[src/rtl/ppu_scanline_unit.sv]
// ppu_scanline_unit
//   Clocked PPU fetch tracker shared by mapper cores. Samples the PPU read
//   strobe and address, counts scanlines and tiles, drives a CHR bank from a
//   programmable zone table and (optionally) raises a scanline-compare IRQ.
//
// Optional feature macro: PPU_SCANLINE_IRQ_EN
//   defined   : irq_line / irq_en registers and the IRQ comparator are built.
//   undefined : irq is tied low, config indices 14/15 are ignored, irq_ack unused.
//
// Ports
//   clk, reset_n    : system clock, asynchronous active-low reset
//   ppu_rd          : PPU /RD, asynchronous to clk
//   ppu_addr[13:0]  : PPU address, stable before ppu_rd falls
//   vblank          : one-clock frame-restart pulse
//   cfg_we/addr/data: register writes (2k start, 2k+1 bank, 14 irq_line, 15 irq_en)
//   irq_ack         : clears irq
//   chr_bank        : current CHR bank
//   scanline        : current scanline count
//   in_frame        : high while rendering fetches are being seen
//   irq             : level IRQ, active high
module ppu_scanline_unit #(
  parameter int ZONES       = 4,
  parameter int BANK_W      = 2,
  parameter int NT_RUN      = 3,
  parameter int SWITCH_TILE = 40,
  parameter int IDLE_CYC    = 2048
) (
  input  logic              clk,
  input  logic              reset_n,
  input  logic              ppu_rd,
  input  logic [13:0]       ppu_addr,
  input  logic              vblank,
  input  logic              cfg_we,
  input  logic [3:0]        cfg_addr,
  input  logic [7:0]        cfg_data,
  input  logic              irq_ack,
  output logic [BANK_W-1:0] chr_bank,
  output logic [7:0]        scanline,
  output logic              in_frame,
  output logic              irq
);

  typedef enum logic [0:0] {S_IDLE, S_RENDER} state_t;

  state_t            r_state;
  logic              r_rd_s1, r_rd_s2, r_rd_s3;
  logic              r_fv;          // fetch event delayed one clock, aligned with r_fa
  logic [1:0]        r_fa;          // only fa[13:12] are ever inspected
  logic [2:0]        r_run;
  logic [5:0]        r_tile;
  logic              r_a13_prev;
  logic [15:0]       r_idle;
  logic [7:0]        r_scanline;
  logic [BANK_W-1:0] r_chr_bank;
  logic              r_in_frame;
  logic [7:0]        r_start [ZONES];
  logic [BANK_W-1:0] r_bank  [ZONES];

  logic              w_fetch, w_process, w_restart, w_timeout;
  logic              w_nt, w_line_inc, w_tile_inc, w_switch;
  logic              w_zone_hit;
  logic [BANK_W-1:0] w_zone_bank;

  // Two-flop synchronizer plus one history flop for falling-edge detection.
  // Idle level of /RD is high, so all three reset to 1 to avoid a false edge.
  always_ff @(posedge clk or negedge reset_n) begin
    if (!reset_n) begin
      r_rd_s1 <= 1'b1;
      r_rd_s2 <= 1'b1;
      r_rd_s3 <= 1'b1;
      r_fv    <= 1'b0;
      r_fa    <= 2'b00;
    end else begin
      // NOTE: sequential state always uses non-blocking assignment so every
      // flop samples the pre-edge value of its neighbours.
      r_rd_s1 <= ppu_rd;
      r_rd_s2 <= r_rd_s1;
      r_rd_s3 <= r_rd_s2;
      r_fv    <= w_fetch;
      if (w_fetch) r_fa <= ppu_addr[13:12];
    end
  end

  assign w_fetch    = r_rd_s3 & ~r_rd_s2;
  assign w_process  = r_fv & ~vblank;               // vblank discards a coincident fetch
  assign w_timeout  = (r_idle == 16'(IDLE_CYC - 1));
  assign w_restart  = (r_state == S_RENDER) && (vblank || (!r_fv && w_timeout));
  assign w_nt       = (r_fa == 2'b10);
  assign w_line_inc = w_nt && (r_run == 3'(NT_RUN - 1));
  assign w_tile_inc = r_a13_prev & ~r_fa[1];
  assign w_switch   = ~r_a13_prev & r_fa[1] & (r_tile == 6'(SWITCH_TILE));

  // Zone lookup on the pre-update scanline; scanning downwards lets the
  // lowest matching zone overwrite higher ones.
  always_comb begin
    // NOTE: every always_comb output gets a default first so no path can
    // leave it unassigned and infer a latch.
    w_zone_hit  = 1'b0;
    w_zone_bank = '0;
    for (int k = ZONES - 1; k >= 0; k--) begin
      if (r_start[k] == r_scanline) begin
        w_zone_hit  = 1'b1;
        w_zone_bank = r_bank[k];
      end
    end
  end

  // Zone table. New values are visible to the lookup from the next clock.
  always_ff @(posedge clk or negedge reset_n) begin
    if (!reset_n) begin
      // NOTE: the zone table is a handful of flops with defined power-up
      // contents, so it is reset like any other register (not a RAM).
      for (int k = 0; k < ZONES; k++) begin
        r_start[k] <= 8'(k * (256 / ZONES));
        r_bank[k]  <= BANK_W'(k);
      end
    end else if (cfg_we) begin
      // Indices at or above 2*ZONES (including 14/15) never match a zone.
      for (int k = 0; k < ZONES; k++) begin
        if (cfg_addr[3:1] == 3'(k)) begin
          if (cfg_addr[0]) r_bank[k]  <= cfg_data[BANK_W-1:0];
          else             r_start[k] <= cfg_data;
        end
      end
    end
  end

  // Frame FSM with counters and registered outputs.
  always_ff @(posedge clk or negedge reset_n) begin
    if (!reset_n) begin
      r_state    <= S_IDLE;
      r_run      <= '0;
      r_tile     <= '0;
      r_a13_prev <= 1'b0;
      r_idle     <= '0;
      r_scanline <= '0;
      r_chr_bank <= '0;
      r_in_frame <= 1'b0;
    end else if (w_restart) begin
      r_state    <= S_IDLE;
      r_run      <= '0;
      r_tile     <= '0;
      r_a13_prev <= 1'b0;
      r_idle     <= '0;
      r_scanline <= '0;
      r_chr_bank <= r_bank[0];
      r_in_frame <= 1'b0;
    end else if (w_process) begin
      // Same processing in IDLE (counters already 0) and RENDER.
      r_state    <= S_RENDER;
      r_in_frame <= 1'b1;
      r_idle     <= '0;
      if (!w_nt)                         r_run <= '0;
      else if (r_run != 3'(NT_RUN))      r_run <= r_run + 3'd1;
      if (w_line_inc) begin
        r_scanline <= r_scanline + 8'd1;
        r_tile     <= '0;
      end else if (w_tile_inc && r_tile != 6'd63) begin
        r_tile     <= r_tile + 6'd1;
      end
      if (w_switch && w_zone_hit) r_chr_bank <= w_zone_bank;
      r_a13_prev <= r_fa[1];
    end else if (r_state == S_RENDER) begin
      r_idle <= r_idle + 16'd1;
    end
  end

  assign chr_bank = r_chr_bank;
  assign scanline = r_scanline;
  assign in_frame = r_in_frame;

`ifdef PPU_SCANLINE_IRQ_EN
  logic [7:0] r_irq_line;
  logic       r_irq_en;
  logic       r_irq;
  logic       w_irq_set, w_irq_clr;

  assign w_irq_set = w_process && w_line_inc && r_irq_en &&
                     (8'(r_scanline + 8'd1) == r_irq_line);
  assign w_irq_clr = irq_ack || (cfg_we && cfg_addr == 4'd15 && !cfg_data[0]);

  always_ff @(posedge clk or negedge reset_n) begin
    if (!reset_n) begin
      r_irq_line <= '0;
      r_irq_en   <= 1'b0;
      r_irq      <= 1'b0;
    end else begin
      if (cfg_we && cfg_addr == 4'd14) r_irq_line <= cfg_data;
      if (cfg_we && cfg_addr == 4'd15) r_irq_en   <= cfg_data[0];
      if (w_irq_set)      r_irq <= 1'b1;   // set beats a coincident clear
      else if (w_irq_clr) r_irq <= 1'b0;
    end
  end

  assign irq = r_irq;
  logic w_unused;
  assign w_unused = ^ppu_addr[11:0];
`else
  assign irq = 1'b0;
  logic w_unused;
  assign w_unused = ^{ppu_addr[11:0], irq_ack};
`endif

endmodule

[config.mk]
export PLATFORM = ihp-sg13g2
export DESIGN_NAME = ppu_scanline_unit
export DESIGN_NICKNAME = d
export VERILOG_FILES = /design/src/rtl/ppu_scanline_unit.sv
export SDC_FILE = /design/constraint.sdc
export NUM_CORES = 1
export LEC_CHECK = 0
export ABC_AREA = 1
export BUFFER_PORTS_ARGS = -buffer_cell sg13g2_buf_2
export CORE_MARGIN = 20
export CORE_UTILIZATION = 30
export DETAILED_ROUTE_END_ITERATION = 10
export GPL_ROUTABILITY_DRIVEN = 0
export GPL_TIMING_DRIVEN = 0
export HOLD_SLACK_MARGIN = 0.1
export SLEW_MARGIN = 20
export SYNTH_ARGS = -nofsm -noshare
export SYNTH_HDL_FRONTEND = slang
export SYNTH_SLANG_ARGS = --single-unit
export TNS_END_PERCENT = 50
[constraint.sdc]
create_clock -name clk -period 1.1 [get_ports clk]
set_input_delay 0.055 -clock clk [delete_from_list [all_inputs] [get_ports clk]]
set_output_delay 0.055 -clock clk [all_outputs]
set_load 0.1 [all_outputs]
Yosys cells after proc, flatten, opt, wreduce, memory -nomap -nowiden
Cells that the tools add are included.

operators by class
  add/sub/neg operators = 4
  eq/ne operators = 14
  mux-type cells = 29
  bitwise logic cells = 10
  reduce and logical (&&, ||, !) cells = 25

operators with widths
  operator                                               count
  2-to-1 mux 16 bit                                      3
  equality test 8 bit                                    4
  2-to-1 mux 6 bit                                       4
  2-to-1 mux 8 bit                                       3
  AND reduction 3 bit                                    8
  adder 16 x 1 -> 16 bit, second input constant          1
  equality test 16 x 11 -> 1 bit, second input constant  1
  2-to-1 mux 2 bit                                       7
  2-to-1 mux 3 bit                                       4
  equality test 3 x 2 -> 1 bit, second input constant    3
  adder 8 x 1 -> 8 bit, second input constant            1
  2-to-1 mux 1 bit                                       8
  AND reduction 2 bit                                    4
  adder 6 x 1 -> 6 bit, second input constant            1
  equality test 6 bit, second input constant             1
  inequality test 3 x 2 -> 1 bit, second input constant  2
  inequality test 6 bit, second input constant           1
  nonzero test 2 bit                                     3
  nonzero test 3 bit                                     2
  bitwise AND 1 bit                                      5
  logical AND 1 bit                                      5
  NOT 1 bit                                              5
  adder 3 x 1 -> 3 bit, second input constant            1
  equality test 3 x 1 -> 1 bit, second input constant    1
  other kinds (4)                                        4

word-level totals
  register bits = 83
  logic and storage cells = 102

Longest topological paths before layout
Gate-level depths: netlist of the first run.

  depth after elaboration = 9
  depth in mapped cells = 14

Least setup slack after synthesis of the first run
No wires, ideal clock.

  path kind = reg-to-reg
  start point = reg r_scanline[1], in the netlist scanline[1]
  end point = reg r_scanline[7], in the netlist scanline[7]
  library setup time = 0.127 ns
  data arrival time = 1.361 ns
  setup slack = -0.388 ns
  cell stages (with the launch flop) = 10
  buffers on the path = 1
  clock period less this slack = 1.488 ns
  path through = dfrbpq_1 > buf_2 > nand2_1 > nor2b_1 > nand2_1 > nor2b_1 > nand3_1 > xnor2_1 > nand2_1 > o21ai_1

on the way
  word-level cells in the longest chain between the ends = 4

RTL lines
  what                    line  source
  from (decl)             53    logic [7:0] r_scanline;
  from (signal assigned)  156   r_scanline <= r_scanline + 8'd1;
  adder 8 x 1 -> 8 bit    156
  2-to-1 mux 8 bit        155   if (w_line_inc) begin
  2-to-1 mux 8 bit        148   end else if (w_process) begin
  2-to-1 mux 8 bit        139   end else if (w_restart) begin

No other way between the ends. The select of a mux whose other input is x is not followed.
A chain may end at the register's enable or synchronous reset.

Worst setup path after layout of the first run
  start point = reg r_idle[4]
  end point = reg r_tile[2]

on the way
  word-level cells in the longest chain between the ends = 6
  elaborated cells on any way between the ends = 8
  classes of those cells = eq/ne (1); mux (1); reduce/logical (6)

RTL lines
  what                                                                line  source
  from (decl)                                                         52    logic [15:0] r_idle;
  from (signal assigned)                                              164   r_idle <= r_idle + 16'd1;
  equality test 16 x 11 -> 1 bit *                                    86    assign w_timeout = (r_idle == 16'(IDLE_CYC - 1));
  logical AND 1 bit *                                                 87    assign w_restart = (r_state == S_RENDER) && (vblank || (!r_fv && w_timeout));
  logical OR 1 bit *                                                  87
  logical AND 1 bit *                                                 87
  nonzero test 3 bit (no line) or nonzero test 2 bit (tied branches)  --
  AND reduction 2 bit (no line)                                       --
  to (signal assigned)                                                159   r_tile <= r_tile + 6'd1;
  to (decl)                                                           50    logic [5:0] r_tile;

Mark *: on every way between the ends. The rest lies on a longest branch, timed or not.

==> results of run 1 <==
-- sequential cells by signal, summed over array words and instances (netlist names), 2 cells and up --
name	count
r_run	3
r_fa	2
r_tile	6
scanline	8
r_idle	16
r_bank	8
chr_bank	2
r_start	32
-- critical path: stages (launching register included) --
cell	delay (ps)
dfrbpq_2	200
nand2_2	50
nor2_2	90
nand2b_2	70
nor2_2	100
nand2_2	60
nand2_2	40
nand3_1	70
buf_2	90
nand2b_2	40
nand2_2	90
buf_8	100
nand2_2	80
inv_4	60
nand2_2	40
nand2_2	40
-- cell families (layout without fill, tap and decap cells) --
group | count (synthesis) | after routing | share of synthesized area [%]
buffers and inverters | 67 | 212 | 5.66
multiplexers | 1 | 1 | 0.233
AND/OR/NAND/NOR | 259 | 259 | 27.0
XOR/XNOR | 44 | 44 | 8.20
flip-flops | 83 | 83 | 52.2
AO/OA/AOI/OAI | 57 | 57 | 6.64
other | 1 | 1 | 0.0931
-- how the worst min path moves through the flow --
stage                start        end  cells after the start
2_1_floorplan       ppu_rd    r_rd_s1                      1
3_3_place_gp        ppu_rd    r_rd_s1                      2
3_5_place_dp        ppu_rd    r_rd_s1                      2
4_1_cts        cfg_addr[3]  r_bank[6]                      4
5_1_grt             vblank    r_state                      6
6_report            vblank    r_state                      6
-- metrics by stage --
step | power (mW) | hold slack, ps | worst slack, ps
2_1_floorplan | 5.85 | 106 | -91.5
3_3_place_gp | 6.14 | 170 | -263
3_5_place_dp | 6.21 | 172 | -418
4_1_cts | 9.70 | 74.1 | -167
5_1_grt | 10.0 | 143 | -298
6_report | 9.71 | 120 | -222
-- layout make-up --
cell class                 count  area, um^2
clock buffer                  19         764
multi-input combinational    361        3430
fill                        1546       14700
tie                            1        7.26
timing repair buffer         113        1210
inverter                      48         281
sequential                    83        4100
clock inverter                13        70.8
buffer                        19         328
-- power breakdown --
group	internal (mW)	total, mW	switching, mW
combinational	0.652	1.49	0.840
sequential	4.73	4.95	0.214
clock	2.23	3.27	1.04
-- synthesized netlist by cell type --
master / count
tielo: 1
inv_1: 44
buf_1: 7
buf_4: 1
xnor2_1: 34
buf_2: 11
nand2_2: 18
nand4_1: 2
dfrbpq_1: 83
nor2_2: 7
inv_2: 2
mux2_1: 1
nand2b_2: 2
a21oi_1: 13
nand2_1: 114
nor2_1: 62
xor2_1: 10
and2_1: 2
nand3_1: 12
nor2b_1: 8
and3_1: 3
nand2b_1: 4
nor3_1: 24
nand3b_1: 1
o21ai_1: 44
inv_4: 2
-- metal layers --
metal	routed length, um	global-route usage, %	vias to the layer above
Metal2	7960	12.6	1629
Metal1	-	-	1950
Metal4	428	0	0
Metal5	0	0	-
Metal3	6420	8.15	77
-- timing repair --
action                                  CTS  global route
endpoints found under the hold margin    45             1
setup buffers                            32            11
hold buffers                             22             1
resized for setup                        36            25
pin swaps                                19            13
endpoints found under the setup margin   35            58
==> results.sh, run 1 <==
export IMPL_status="complete, but fails checks"
export IMPL_violations="max-fanout violations, negative setup slack"
export IMPL_clock_fmax_ghz=0.757
export IMPL_syn_area_um2=7790
export IMPL_yosys_warnings=1
export IMPL_finalSetupViolations=36
export IMPL_clk_path_buf_depth=2
export IMPL_grt_max_degree=17
export IMPL_worst_pin_slew_ps=246
export IMPL_initial_core_util_pct=31.3
export IMPL_reg2regPathDepth=15
export IMPL_clk_latency_ps=300
export IMPL_finalWorstSetupSlack_ps=-222
export IMPL_dr_pass1_iters=4
export IMPL_rows=41
export IMPL_setup_tns_ps=-5290
export IMPL_crit_path_max_fanout=6
export IMPL_final_util_pct=40.9
export IMPL_dpl_hpwl_um=10500
export IMPL_clk_pin_slew_ps=30
export IMPL_vias=3656
export IMPL_via_per_inst=5.56
export IMPL_fp_dieH_um=201
export IMPL_finalWorstPathRequiredPeriod_ps=1320
export IMPL_cts_sinks=83
export IMPL_core_area_um2=24900
export IMPL_end_kind="flip-flop"
export IMPL_cts_buffers=17
export IMPL_critical_path_required_ps=1280
export IMPL_leakagePower_nw=987
export IMPL_maxSlewViolCount=0
export IMPL_synth_top_cell_by_area="dfrbpq_1"
export IMPL_antenna_found_initial=0
export IMPL_num_antenna_cells=0
export IMPL_cts_root_buf="buf_8"
export IMPL_finalClockSkew_ps=6.56
export IMPL_synth_area_leaders="dfrbpq_1 52%, nand2_1 11%, xnor2_1 6.3%, nor2_1 5.8%, o21ai_1 5.1%"
export IMPL_crit_end="r_tile[2]"
export IMPL_p_per_area_nw_per_um2=953
export IMPL_dpl_cell_area_um2=8410
export IMPL_n_tap_cell=0
export IMPL_ioPinCount=44
export IMPL_routedWlPerCell_um=22.5
export IMPL_drt_iter0_drc=138
export IMPL_cap_viol_max_count=0
export IMPL_ff2ff_setup_slack_ps=-220
export IMPL_grt_util_all_layers_pct=5.07
export IMPL_min_period_over_period_pct=120
export IMPL_fin_area_um2=10200
export IMPL_drtAntennaViolNets=0
export IMPL_critPathLaunchType="flip-flop"
export IMPL_cts_tree="done"
export IMPL_mostFrequentLayoutCell="nand2_1"
export IMPL_regToRegEndpoint="r_tile[2]"
export IMPL_areaGrowthSynthToFinish_pct=30.8
export IMPL_ys_seq_elements=83
export IMPL_yosys_area_top_type_share_pct=52.2
export IMPL_dp_cells=564
export IMPL_grt_first_pass_wirelength_um=23400
export IMPL_drcViolationCount=0
export IMPL_startpoint="r_idle[4]"
export IMPL_path_class="flip-flop to flip-flop"
export IMPL_synthCells=512
export IMPL_drv_fanout=1
export IMPL_vdd_drop_max_mv=10.3
export IMPL_portBuffers=29
export IMPL_relSlewSlack_pct=90.2
export IMPL_synth_cell_type_count=26
export IMPL_postRouteWirelength_um=14800
export IMPL_ys_seq_area_share_pct=52.2
export IMPL_most_common_layout_cells="100 x nand2_1, 64 x dfrbpq_1, 54 x inv_1"
export IMPL_synth_nets=544
export IMPL_timing_rr_start="r_idle[4]"
export IMPL_die_x_um=201
export IMPL_final_nets=676
export IMPL_grt_pass1_vias=3738
export IMPL_die_area_um2=40500
export IMPL_grt_overflow=0
export IMPL_avgSynthCellArea_um2=15.2
export IMPL_final_cells=657
export IMPL_rsz0062_at_grt="true"
export IMPL_h_tree_depth=4
export IMPL_hold_path_class="primary input to flip-flop"
export IMPL_worstPathArrival_ps=1500
export IMPL_hold_violations=0
export IMPL_drive_gt1_share_pct=24.8
(Power assumes the default switching activity.)
==> run 2, diff against run 1 <==
- CTS_BUF_LIST: unset -> sg13g2_buf_2 sg13g2_buf_4 sg13g2_buf_8
==> run 2 against run 1 <==
  * The run still ends with max-fanout violations, negative setup slack unresolved
  * Global-route usage is 0.061 points lower
  * Cell count decreased by 2.1%
  * Design area is 5.1% lower
  * Clock skew down 0.65 ps
  * Worst hold slack about the same
  * Register-to-register slack got worse by 20 ps
  * Fmax decreased by 1.4%
  * Highest routed layer unchanged
  * Count of clock-buffer cells in the layout did not move
==> results.sh, run 2 (synthesis gave the netlist of run 1 again) <==
export IMPL_h_tree_depth=4
export IMPL_hold_ws_ps=120
export IMPL_finalClockSkew_ps=5.91
export IMPL_postRouteWirelength_um=14700
export IMPL_routedWlPerCell_um=22.9
export IMPL_dp_cells=564
export IMPL_leakagePower_nw=1010
export IMPL_cap_viol_max_count=0
export IMPL_path_class="flip-flop to flip-flop"
export IMPL_critical_path_required_ps=1200
export IMPL_drv_fanout=1
export IMPL_grt_first_pass_wirelength_um=23200
export IMPL_final_cells=643
export IMPL_hold_path_class="primary input to flip-flop"
export IMPL_path_cells="nand2_2 > nor2_2 > nand2b_2 > nor2_2 > nand2_2 > nand2_2 > nand3_1 > buf_2 > buf_1 > buf_8 > buf_2 > buf_8 > nand2_1 > o21ai_1"
export IMPL_largest_register_ffs=32
export IMPL_drcViolationCount=0
export IMPL_maxSlewViolCount=0
export IMPL_status="complete, but fails checks"
export IMPL_relSlewSlack_pct=89.9
export IMPL_grt_util_all_layers_pct=5.01
export IMPL_hold_violations=0
export IMPL_clk_pin_slew_ps=30
export IMPL_final_nets=662
export IMPL_die_area_um2=40500
export IMPL_cts_tree="done"
export IMPL_initial_core_util_pct=31.3
export IMPL_worst_pin_slew_ps=252
export IMPL_portBuffers=29
export IMPL_route_layer_metal2_wl_um=7980
export IMPL_clk_latency_ps=230
export IMPL_drtAntennaViolNets=0
export IMPL_fillCellCount=1590
export IMPL_ioPinCount=44
export IMPL_worstPathArrival_ps=1440
export IMPL_ff2ff_setup_slack_ps=-240
export IMPL_clk_path_buf_depth=2
export IMPL_post_place_ws_ps=-418
export IMPL_setup_tns_ps=-5430
export IMPL_total_power_mw=8.49
export IMPL_min_period_over_period_pct=122
export IMPL_violations="max-fanout violations, negative setup slack"
export IMPL_areaGrowthSynthToFinish_pct=24.1
export IMPL_drt_iter0_drc=126
export IMPL_antenna_found_initial=0
export IMPL_grt_max_degree=17
export IMPL_cp_slowest_cell="dfrbpq_2"
export IMPL_n_tap_cell=0
export IMPL_finalSetupViolations=36
export IMPL_cts_sinks=83
export IMPL_dr_pass1_iters=4
export IMPL_critPathLaunchType="flip-flop"
export IMPL_crit_top_cell="nand2_2"
export IMPL_num_antenna_cells=0
export IMPL_final_util_pct=38.8
export IMPL_via_per_inst=5.57
export IMPL_top_register="r_start"
export IMPL_dpl_hpwl_um=10500
export IMPL_mostFrequentLayoutCell="nand2_1"
export IMPL_top_regs="r_start (32), r_idle (16)"
export IMPL_worst_path_largest_cell_delay_ps=190
export IMPL_grt_pass1_vias=3746
export IMPL_fp_dieH_um=201
export IMPL_core_area_um2=24900
export IMPL_crit_path_max_fanout=8
export IMPL_clock_fmax_ghz=0.746
export IMPL_wl_metal3_um=6430
export IMPL_vias=3579
export IMPL_dpl_cell_area_um2=8410
export IMPL_rsz0062_at_grt="true"
export IMPL_wl_metal4_um=279
export IMPL_most_common_layout_cells="101 x nand2_1, 65 x dfrbpq_1, 55 x buf_1"
export IMPL_p_per_area_nw_per_um2=878
export IMPL_fin_area_um2=9670
export IMPL_drive_gt1_share_pct=23.5
export IMPL_crit_buf_inv=5
export IMPL_end_kind="flip-flop"
export IMPL_vdd_drop_max_mv=12.0
export IMPL_cts_buffers=17
export IMPL_cpLargestDelayFamily="simple AND/OR/NAND/NOR gates"
export IMPL_rows=41
export IMPL_finalWorstSetupSlack_ps=-240
export IMPL_grt_overflow=0
export IMPL_cts_root_buf="buf_8"
export IMPL_die_x_um=201
export IMPL_finalWorstPathRequiredPeriod_ps=1340
==> run 2: layout make-up <==
| class | count | area [um^2] | share of cell area [%] |
|---|---|---|---|
| plain buffers | 19 | 328 | 3.40 |
| flip-flops and latches | 83 | 4100 | 42.4 |
| inverters | 48 | 285 | 2.95 |
| clock inverters | 13 | 70.8 | 0.732 |
| multi-input cells | 361 | 3400 | 35.1 |
| repair buffers | 99 | 1060 | 11.0 |
| tie cells | 1 | 7.26 | 0.0751 |
| clock buffers | 19 | 419 | 4.33 |
==> run 2: path summary, 6_finish.rpt <==
kind,start,cells past startpoint,to
worst max-delay path,r_idle[7],14,scanline[3]
max in group asynchronous,reset_n,5,r_start[29]
worst max register to register,r_idle[7],14,scanline[3]
min in group asynchronous,reset_n,3,r_start[3]
worst min-delay path,cfg_addr[3],4,r_bank[2]
worst min register to register,r_rd_s1,0,r_rd_s2
==> run 2: where the power goes <==
part / total (mW) / switching [mW] / internal [mW]
clock: 2.05 / 0.852 / 1.20
combinational: 1.50 / 0.847 / 0.656
sequential: 4.94 / 0.211 / 4.73
total: 8.49 / 1.91 / 6.58
==> run 2: worst min-delay path: cells and delay by family <==
| family | cells | cell delay, ps |
|---|---|---|
| AND/OR/NAND/NOR | 2 | 140 |
| buffers and inverters | 1 | 60 |
| AO/OA/AOI/OAI | 1 | 60 |
==> run 2: per-layer routing <==
metal / GRT usage, % / up-vias / share of wire, %
Metal2: 12.2 / 1606 / 54
Metal4: 0.0442 / 0 / 1.9
Metal5: 0 / - / 0
Metal3: 8.22 / 53 / 44
Metal1: - / 1920 / -
==> run 2: repair_timing <==
action | 4_1_cts | 5_1_grt
setup buffers | 31 | 7
endpoints found under the setup margin | 35 | 37
hold buffers | 11 | 0
hold endpoints to repair | 30 | 0
resized for setup | 34 | 19
pin swaps | 17 | 7
==> run 3, diff against run 2 <==
- PLACE_DENSITY_LB_ADDON: unset -> 0.15
==> run 3 against run 2 <==
  * The run still ends with max-fanout violations, negative setup slack unresolved
  * Sequential cell count unchanged
  * Clock power decreased by 3%
  * First-iteration DRC count decreased by 8.7%
  * Utilization decreased by 0.55 points
  * Worst hold slack got worse by 2.5 ps
  * Critical endpoint is now scanline[7]
  * Total power decreased by 1.7%
  * Critical path depth unchanged
  * Die area unchanged
==> results.sh, run 3 (synthesis gave the netlist of run 1 again) <==
export IMPL_drive_gt1_share_pct=22.6
export IMPL_crit_buf_inv=5
export IMPL_top_register="r_start"
export IMPL_drt_iter0_drc=115
export IMPL_rsz0062_at_grt="true"
export IMPL_grt_overflow=0
export IMPL_relSlewSlack_pct=88.9
export IMPL_worstPathArrival_ps=1390
export IMPL_num_antenna_cells=0
export IMPL_post_place_ws_ps=-478
export IMPL_dpl_hpwl_um=10500
export IMPL_fillCellCount=1606
export IMPL_h_tree_depth=4
export IMPL_crit_path_max_fanout=8
export IMPL_regArea_um2=4100
export IMPL_drv_fanout=1
export IMPL_rows=41
export IMPL_status="complete, but fails checks"
export IMPL_finalSetupViolations=29
export IMPL_portBuffers=29
export IMPL_postRouteWirelength_um=14200
export IMPL_grt_first_pass_wirelength_um=22700
export IMPL_mostFrequentLayoutCell="nand2_1"
export IMPL_maxSlewViolCount=0
export IMPL_clock_fmax_ghz=0.784
export IMPL_top_regs="r_start (32), r_idle (16)"
export IMPL_cts_tree="done"
export IMPL_crit_top_cell="nand2_2"
export IMPL_cap_viol_max_count=0
export IMPL_violations="max-fanout violations, negative setup slack"
export IMPL_cp_slowest_cell="dfrbpq_2"
export IMPL_clk_path_buf_depth=2
export IMPL_cts_root_buf="buf_8"
export IMPL_die_area_um2=40500
export IMPL_worst_path_largest_cell_delay_ps=190
export IMPL_routedWlPerCell_um=22.3
export IMPL_largest_register_ffs=32
export IMPL_setup_tns_ps=-3570
export IMPL_drtAntennaViolNets=0
export IMPL_hold_path_class="primary input to flip-flop"
export IMPL_end_kind="flip-flop"
export IMPL_multiInputGateArea_um2=3380
export IMPL_most_common_layout_cells="100 x nand2_1, 67 x dfrbpq_1, 54 x inv_1, 54 x nor2_1, 51 x buf_1"
export IMPL_cts_buffers=17
export IMPL_initial_core_util_pct=31.3
export IMPL_finalClockSkew_ps=5.16
export IMPL_fp_dieH_um=201
export IMPL_clk_latency_ps=230
export IMPL_vdd_drop_max_mv=15.1
export IMPL_via_per_inst=5.40
export IMPL_grt_util_all_layers_pct=5.01
export IMPL_areaGrowthSynthToFinish_pct=22.3
export IMPL_grt_max_degree=17
export IMPL_final_nets=657
export IMPL_hold_ws_ps=118
export IMPL_grt_pass1_vias=3594
export IMPL_drcViolationCount=0
export IMPL_n_tap_cell=0
export IMPL_finalWorstSetupSlack_ps=-176
export IMPL_leakagePower_nw=1010
export IMPL_finalWorstPathRequiredPeriod_ps=1280
export IMPL_cts_sinks=83
export IMPL_critical_path_required_ps=1210
export IMPL_cpLargestDelayFamily="simple AND/OR/NAND/NOR gates"
export IMPL_critPathLaunchType="flip-flop"
export IMPL_clk_pin_slew_ps=30
export IMPL_path_cells="nand2_2 > nor2_2 > nand2b_2 > nor2_2 > nand2_2 > nand2_2 > nand3_1 > buf_2 > buf_1 > buf_1 > buf_2 > buf_8 > nand2_1 > o21ai_1"
export IMPL_min_period_over_period_pct=116
export IMPL_hold_violations=0
export IMPL_p_per_area_nw_per_um2=876
export IMPL_core_area_um2=24900
export IMPL_antenna_found_initial=0
export IMPL_worst_pin_slew_ps=278
export IMPL_dr_pass1_iters=4
export IMPL_ioPinCount=44
export IMPL_die_x_um=201
export IMPL_vias=3432
export IMPL_path_class="flip-flop to flip-flop"
-- run 3: per-stage QoR --
stage | utilization (%) | cell area (um^2) | cells | total power [mW]
after floorplan | - | 7980 | 512 | 5.85
after global placement | 33.1 | 8240 | 541 | 6.16
after detailed placement | 33.7 | 8400 | 563 | 6.20
after CTS | 37.6 | 9370 | 626 | 8.36
after global routing | 38.2 | 9530 | 636 | 8.74
final | 38.2 | 9530 | 636 | 8.35
-- run 3: area by class of cell --
| type | instances | share of cell area (%) |
|---|---|---|
| tie cells | 1 | 0.0761 |
| flip-flops and latches | 83 | 43.0 |
| plain buffers | 19 | 3.22 |
| multi-input cells | 361 | 35.5 |
| clock inverters | 13 | 0.742 |
| clock buffers | 17 | 4.21 |
| repair buffers | 94 | 10.4 |
| inverters | 48 | 2.95 |
-- run 3: worst paths after layout --
path / from / endpoint / slack, ps / cells past startpoint
max in group asynchronous: reset_n / r_start[6] / 220 / 5
max: r_idle[4] / scanline[7] / -180 / 14
min in group asynchronous: reset_n / r_idle[8] / 380 / 3
min: cfg_we / r_bank[0] / 120 / 5
min reg2reg: r_rd_s1 / r_rd_s2 / 200 / 0
max reg2reg: r_idle[4] / scanline[7] / -180 / 14
-- run 3: power by group --
group / internal, mW / switching [mW]
clock: 1.16 / 0.833
sequential: 4.73 / 0.209
combinational: 0.614 / 0.807
total: 6.50 / 1.85
-- run 3: routing by layer --
metal	part of all wire [%]	wire length, um	track usage, %
Metal5	0.085	12	0
Metal4	1.0	146	0
Metal3	47	6640	8.71
Metal2	52	7400	11.6
-- run 3: worst min-delay path: cells and delay by family --
kind	cells	cell delay [ps]
AND/OR/NAND/NOR	3	160
buffers and inverters	1	60
AO/OA/AOI/OAI	1	40
-- run 3: timing repair --
item	CTS	global route
resized for setup	27	18
endpoints found under the setup margin	34	36
setup buffers	22	10
pin swaps	10	11
hold endpoints to repair	30	0
hold buffers	12	0
